===== src/rtl/cmp_pkg.sv =====
// Shared definitions for the sequential magnitude comparator: FSM encoding
// and the parameter legality rules checked at elaboration.
package cmp_pkg;

  typedef enum logic [1:0] {
    ST_IDLE    = 2'd0,
    ST_COMPARE = 2'd1,
    ST_DONE    = 2'd2
  } cmp_state_t;

  function automatic bit width_legal(input int w);
    return (w >= 2);
  endfunction

  function automatic bit early_exit_legal(input int v);
    return (v == 0) || (v == 1);
  endfunction

endpackage


===== src/rtl/bit_compare_cell.sv =====
// One-bit magnitude compare; invert swaps gt/lt so the sign bit of a
// two's-complement operand weighs negatively.
module bit_compare_cell (
  input  logic a_bit,
  input  logic b_bit,
  input  logic invert,
  output logic gt,
  output logic eq,
  output logic lt
);

  logic a_over_b;
  logic b_over_a;

  assign a_over_b = a_bit & ~b_bit;
  assign b_over_a = ~a_bit & b_bit;
  assign eq       = ~(a_bit ^ b_bit);
  assign gt       = invert ? b_over_a : a_over_b;
  assign lt       = invert ? a_over_b : b_over_a;

endmodule


===== src/rtl/seq_magnitude_comparator.sv =====
// Bit-serial magnitude comparator: scans operands MSB first, one bit per
// cycle, and reports A>B / A==B / A<B with a one-cycle done pulse.
module seq_magnitude_comparator
  import cmp_pkg::*;
#(
  parameter int WIDTH      = 8,
  parameter int EARLY_EXIT = 1
) (
  input  logic             clk,
  input  logic             rst,
  input  logic             start,
  input  logic             signed_mode,
  input  logic [WIDTH-1:0] a,
  input  logic [WIDTH-1:0] b,
  output logic             busy,
  output logic             done,
  output logic             g,
  output logic             e,
  output logic             l
);

  localparam int IDX_W = $clog2(WIDTH);
  localparam logic [IDX_W-1:0] IDX_MSB = IDX_W'(WIDTH - 1);

  if (!width_legal(WIDTH)) begin : g_bad_width
    $error("seq_magnitude_comparator: WIDTH must be >= 2");
  end
  if (!early_exit_legal(EARLY_EXIT)) begin : g_bad_early_exit
    $error("seq_magnitude_comparator: EARLY_EXIT must be 0 or 1");
  end

  cmp_state_t       state, state_nxt;
  logic [WIDTH-1:0] a_q, b_q;
  logic             sm_q;
  logic [IDX_W-1:0] idx;
  logic             found, res_g, res_l;

  logic cell_gt, cell_eq, cell_lt;
  logic cap, finish, last, hit;
  logic dec_g, dec_l;

  bit_compare_cell u_cell (
    .a_bit  (a_q[idx]),
    .b_bit  (b_q[idx]),
    .invert (sm_q && (idx == IDX_MSB)),
    .gt     (cell_gt),
    .eq     (cell_eq),
    .lt     (cell_lt)
  );

  // A difference already recorded (fixed-latency mode) outranks the current bit.
  assign last  = (idx == '0);
  assign hit   = !found && !cell_eq;
  assign dec_g = found ? res_g : cell_gt;
  assign dec_l = found ? res_l : cell_lt;

  always_comb begin
    state_nxt = state;
    cap       = 1'b0;
    finish    = 1'b0;
    case (state)
      ST_IDLE, ST_DONE: begin
        if (start) begin
          cap       = 1'b1;
          state_nxt = ST_COMPARE;
        end else begin
          state_nxt = ST_IDLE;
        end
      end
      ST_COMPARE: begin
        if (last || ((EARLY_EXIT != 0) && !cell_eq)) begin
          finish    = 1'b1;
          state_nxt = ST_DONE;
        end
      end
      default: state_nxt = ST_IDLE;
    endcase
  end

  always_ff @(posedge clk) begin
    if (rst) begin
      state <= ST_IDLE;
      idx   <= '0;
      found <= 1'b0;
      res_g <= 1'b0;
      res_l <= 1'b0;
      g     <= 1'b0;
      e     <= 1'b0;
      l     <= 1'b0;
    end else begin
      state <= state_nxt;
      if (cap) begin
        idx   <= IDX_MSB;
        found <= 1'b0;
        res_g <= 1'b0;
        res_l <= 1'b0;
      end else if (state == ST_COMPARE) begin
        if (hit) begin
          found <= 1'b1;
          res_g <= cell_gt;
          res_l <= cell_lt;
        end
        if (!last) idx <= idx - 1'b1;
      end
      if (finish) begin
        g <= dec_g;
        e <= ~dec_g & ~dec_l;
        l <= dec_l;
      end
    end
  end

  // Operand registers carry data only and are not reset.
  always_ff @(posedge clk) begin
    if (cap) begin
      a_q  <= a;
      b_q  <= b;
      sm_q <= signed_mode;
    end
  end

  assign busy = (state == ST_COMPARE);
  assign done = (state == ST_DONE);

endmodule


===== config.mk =====
export PLATFORM = asap7
export DESIGN_NAME = seq_magnitude_comparator
export DESIGN_NICKNAME = d
export VERILOG_FILES = /design/src/rtl/cmp_pkg.sv /design/src/rtl/bit_compare_cell.sv /design/src/rtl/seq_magnitude_comparator.sv
export SDC_FILE = /design/constraint.sdc
export NUM_CORES = 1
export LEC_CHECK = 0
export BUFFER_PORTS_ARGS = -buffer_cell BUFx4_ASAP7_75t_R
export CORE_ASPECT_RATIO = 1.75
export CORE_MARGIN = 0.75
export CORE_UTILIZATION = 56
export CORNER = TC
export CTS_CLUSTER_DIAMETER = 40
export CTS_CLUSTER_SIZE = 12
export DETAILED_ROUTE_END_ITERATION = 6
export PLACE_DENSITY_LB_ADDON = 0.15
export SYNTH_ARGS = -nofsm -noshare
export SYNTH_HDL_FRONTEND = slang
export SYNTH_SLANG_ARGS = --single-unit

===== constraint.sdc =====
# times in ps, capacitances in fF
create_clock -name clk -period 375 [get_ports clk]
set_input_delay 56.25 -clock clk [delete_from_list [all_inputs] [get_ports clk]]
set_output_delay 56.25 -clock clk [all_outputs]
set_load 1 [all_outputs]

== After elaboration in Yosys (flattened, before gate mapping) ==
Cells that the tools add are included.
Word-level totals
  bits in writable memories: 0
  memories kept: 0
  ROM bits: 0
  bits in latches: 0
  output and inout bits: 5
  register bits: 28
Operators by class
  reductions and logical operators: 11
  bitwise gates (word level): 8
  multipliers: 0
  order comparisons: 1
  divide/modulo/power cells: 0
  add/subtract/negate cells: 1
  equality and inequality tests: 5
  multiplexer cells: 18
  shift operators: 0
Operators with widths (count)
  $mux W1: 11
  $mux W3: 3
  $bmux W1 S3: 2
  $lt A3 B4 Y1 const B: 1
  $not A1 Y1: 4
  $pmux W2 S2: 1
  $reduce_and A2 Y1: 2
  $reduce_or A2 Y1: 2
  $and A1 B1 Y1: 3
  $eq A3 B3 Y1 const B: 1
  $logic_not A3 Y1: 1
  $sub A3 B1 Y3 const B: 1
  $eq A2 B1 Y1 const B: 1
  $eq A2 B2 Y1 const B: 1
  $logic_and A1 B1 Y1: 2
  $logic_not A2 Y1: 1
  $mux W2: 1
  $ne A2 B1 Y1 const B: 1
  $ne A2 B2 Y1 const B: 1
  $reduce_bool A2 Y1: 1
  $logic_not A1 Y1: 1
  $logic_or A1 B1 Y1: 1
  $xor A1 B1 Y1: 1

== Longest topological paths before layout ==
  depth after elaboration: 8
  mapped depth: 8
  mapped depth without buffers: 7

== Modules after synthesis ==
From an unflattened synthesis, not the netlist that was laid out.
Unflattened totals
  cells, all modules: 162
  area, all modules: 19.683 µm²
By module, submodules not included
  seq_magnitude_comparator: cells each 154, sequential area each 8.165 µm², area each 18.954 µm², times used 1
  bit_compare_cell: cells each 8, sequential area each 0.000 µm², area each 0.729 µm², times used 1

== Worst setup path before layout ==
Ideal clock, no wire load.
  kind: reg-to-reg
  start point: reg idx[0]
  end point: reg e
  path buffers: 1
  arrival: 270.4 ps
  setup time: 21.0 ps
  period minus slack after synthesis: 291.4 ps
  slack: 83.6 ps
  stages on the path, launching flop included: 9
  cells stage by stage: DFFHQNx1 > BUFx6f > AND2x2 > AO21x1 > AO22x2 > OA211x2 > AO221x1 > OR3x1 > AOI21x1
On the way
  word-level cells in the longest chain between the ends: 8
Ends and longest elaborated chain
  from (decl): line seq_magnitude_comparator.sv:35  | logic [IDX_W-1:0] idx;
  from (signal assigned): line seq_magnitude_comparator.sv:103  | if (!last) idx <= idx - 1'b1;
  $bmux W1 S3 (on tied branches): line seq_magnitude_comparator.sv:44, seq_magnitude_comparator.sv:43
  $mux W1 (on tied branches): line seq_magnitude_comparator.sv:44, seq_magnitude_comparator.sv:43
  $not A1 Y1 (on tied branches): line bit_compare_cell.sv:15, bit_compare_cell.sv:16
  $and A1 B1 Y1 (on tied branches): line bit_compare_cell.sv:15, bit_compare_cell.sv:16
  $mux W1 (on tied branches): line bit_compare_cell.sv:18, bit_compare_cell.sv:19
  $mux W1 (on tied branches): line seq_magnitude_comparator.sv:54, seq_magnitude_comparator.sv:55
  $not A1 Y1: line seq_magnitude_comparator.sv:107  | e <= ~dec_g & ~dec_l;
  $and A1 B1 Y1: line seq_magnitude_comparator.sv:107
  to (signal assigned): line seq_magnitude_comparator.sv:107
  to (decl): line seq_magnitude_comparator.sv:18  | output logic e,
Several ways; a longest one is shown, not always the timed one. The select of a mux whose other input is x is not followed.
A chain may end at the register's enable or synchronous reset.

== Final worst setup path ==
Ends and elaborated chain as after synthesis.

==> impl_results.rst <==
.. list-table::
   :header-rows: 1

   * - Metric
     - Value
   * - Share of flip-flops with an asynchronous set or reset after synthesis
     - 0%
   * - Worst Skew
     - 6.17 ps
   * - Crit path max-delay cell type
     - DFFHQNx1
   * - Final setup margin
     - between 60 and 70 ps
   * - Instance count of the mapped netlist
     - about 160
   * - Detailed-route vias per instance
     - 5.76
   * - Critical path peak fanout
     - 8
   * - Synth-to-layout area growth
     - 18.8%
   * - Worst hold path type
     - in2reg
   * - Clock-pin slew on the worst setup and hold paths
     - 49 ps
   * - Sequential-to-total area share from yosys stat
     - between 30% and 40%
   * - Routed wirelength normalized by instance count
     - roughly 1.4 um
   * - Setup repair after global routing missed its margin
     - no
   * - Number of hold buffers added after CTS
     - 0
   * - Worst vdd ir
     - around 2900 uV
   * - Total GRT Usage
     - under 10%
   * - # rows
     - 29
   * - Cell area after technology mapping
     - roughly 21 um2
   * - Total nets after synthesis
     - around 180
   * - Fraction of final layout cells sized beyond drive strength 1
     - between 30% and 40%
   * - Length of routed wiring on M2
     - 107 um
   * - Hold WS
     - between 15 and 20 ps
   * - Total of warnings raised by yosys
     - 1
   * - Placer Congestion
     - between 0.4 and 0.5
   * - M4 WL post-DR
     - about 14 um
   * - Count of input and output buffers
     - 24
   * - Endpoint kind of the worst setup timing path
     - register
   * - Mapped Avg Cell Area
     - 0.129 um2
   * - Worst setup timing slack at the placement stage
     - between 60 and 70 ps
   * - Largest net degree at the start of global routing
     - 35
   * - Outcome
     - completed
   * - Area enclosed by the die boundary
     - 57.8 um2
   * - Total via count after detailed routing
     - roughly 1400
   * - Detailed-route DRC error count
     - 0
   * - Post-CTS Repair Setup Buffers
     - 0
   * - M3 routed WL
     - 196 um
   * - Post-synthesis register bit count
     - 28
   * - Number of detailed-route iterations in the first pass
     - 4
   * - Required time of the critical path
     - 416 ps
   * - Global-route wire length before repair
     - 570 um
   * - Largest delay share family, worst path
     - compound AO/OA/AOI/OAI gates
   * - Max cap viols
     - 0
   * - Deepest clock path buffer count
     - 2
   * - Grt total ovfl
     - 0
   * - Largest cells by area after synthesis
     - DFFHQNx1, AO21x1, NOR2x1
   * - Number of distinct standard cells referenced by the synthesized netlist
     - 24
   * - Vias in the first global route
     - between 1000 and 1500
   * - Post-synth top area cell
     - DFFHQNx1
   * - Post-CTS sizing
     - 0
   * - Endpoints failing hold
     - 0
   * - Slew at the pin closest to its max-slew limit
     - 153 ps
   * - Static leakage
     - around 19 nW
   * - TritonCTS sink count
     - 28
   * - Die width
     - ~6.1 um
   * - Proportion of netlist area held by the largest area contributor
     - between 30% and 40%
   * - TritonCTS clock tree
     - built
   * - Number of diodes added for antenna fixing
     - 0
   * - Ys flop type
     - DFFHQNx1
   * - # nets final
     - a little over 200
   * - Wire length after detailed routing
     - between 300 and 400 um
   * - Maximum clock frequency
     - between 3 and 4 GHz
   * - Highest cell delay on the worst timing path
     - 74 ps
   * - Max-slew headroom at the worst pin
     - about 52%
   * - Number of DRC markers after the initial detailed-route iteration
     - between 40 and 50
   * - Crit Path Category
     - reg2reg
   * - I/O pin cnt
     - 25
   * - Number of buffers created by CTS
     - 3
   * - Time the final worst path needs with I/O delays and setup
     - 315 ps
   * - Residual antenna-violating net count after detailed routing
     - 0
   * - Number of setup violations in the final report
     - 0
   * - Ratio of total power to cell area
     - 9340 nW/um2
   * - Fin crit share
     - a little over four fifths
   * - Count of buffer and inverter cells on the critical path
     - 1
   * - Commonest cells in the netlist
     - AO21x1, DFFHQNx1, NOR2x1
   * - Area of the core region
     - 35.5 um2
   * - Clock latency at the later pin of the worst-skew pair
     - 54 ps
   * - Kind of start point of the critical path
     - register
   * - Slew Limit Fails
     - 0
   * - Clock Root Buffer
     - BUFx2
   * - H-tree levels
     - 1
   * - Critical path data arrival time
     - around 360 ps
   * - Total Negative Setup Slacks
     - 0 ps
   * - Height of the chip
     - ~9.5 um
   * - Worst path cell trace
     - BUFx3, AND2x2, AO21x1, AO22x2, OA211x2, AO221x1, OR3x1, AOI21x1
   * - Detailed placer's ending HPWL
     - 280 um
   * - Initial cell density of the core
     - 57.8%
   * - Library cell with the highest instance count after synthesis
     - AO21x1
==> logic make-up after synthesis <==
group	Yosys count	share of synthesized area [%]
compound gates	57	31.2
buf+inv	21	6.17
flops	28	39.7
simple gates	53	22.9
==> power breakdown <==
group / internal (mW) / switching (mW) / total, mW / leakage [nW]
clock: 0.00952 / 0.0269 / 0.0365 / 0.281
sequential: 0.104 / 0.0104 / 0.115 / 6.37
combinational: 0.0411 / 0.0355 / 0.0766 / 12.6
==> area by class of cell <==
type                            count  area (um2)
Tap cell                           58        1.69
Inverter                           14       0.612
Clock inverter                      1      0.0729
Fill cell                         228        11.1
Multi-Input combinational cell    110        11.1
Timing Repair Buffer               25        2.54
Clock buffer                        3       0.219
Sequential cell                    28        8.16
==> worst register-to-register path: stages (launching register included) <==
cell and delay [ps]:
DFFHQNx1 74, BUFx3 35, AND2x2 23, AO21x1 26
AO22x2 30, OA211x2 38, AO221x1 34, OR3x1 32
AOI21x1 12
==> placed cells by master, fill, tap and decap left out <==
master,synthesis,routed
AOI22x1,4,4
AOI211x1,1,1
BUFx3,0,1
OA211x2,5,5
AO31x2,1,1
BUFx4,0,24
AND4x1,1,1
BUFx2,5,3
OA21x2,4,4
AO22x2,2,2
AND5x1,1,1
INVx1,14,14
NOR2x1,23,23
DFFHQNx1,28,28
AO221x1,2,2
AND3x1,5,5
OAI21x1,1,1
AO22x1,2,2
OR4x1,1,1
AO211x2,2,2
AO21x1,29,29
AOI21x1,4,4
AND2x2,15,15
INVx3,0,1
OR3x1,1,1
NAND2x1,6,6
==> flip-flops by register name (all words and copies together), names as in the netlist <==
name   flops
b_q        8
e          1
a_q        8
res_g      1
l          1
state      2
res_l      1
sm_q       1
idx        3
found      1
g          1
==> routing by layer <==
metal  up-vias  part of all wire (%)  track usage (%)
M7           -                     0                0
M6           0                     0                0
M5           0                   5.1             3.73
M4          16                   4.2             1.38
M3          51                    59             19.2
M2         719                    32             13.3
M1         590                     -                -
==> metrics by stage <==
step	total power, mW	instances	area [um2]	util [%]
2_1_floorplan	0.183	159	20.5	-
3_3_place_gp	0.194	235	24.1	67.9
3_5_place_dp	0.195	235	24.1	67.9
4_1_cts	0.229	239	24.4	68.7
5_1_grt	0.236	239	24.4	68.7
6_report	0.228	239	24.4	68.7
==> worst paths after layout <==
path          start    end  slack, ps  cells past startpoint
max          idx[0]      e         60                      8
max reg2reg  idx[0]      e         60                      8
min reg2reg   res_l  res_l         57                      1
min             rst      e         15                      2
(Power assumes the default switching activity.)
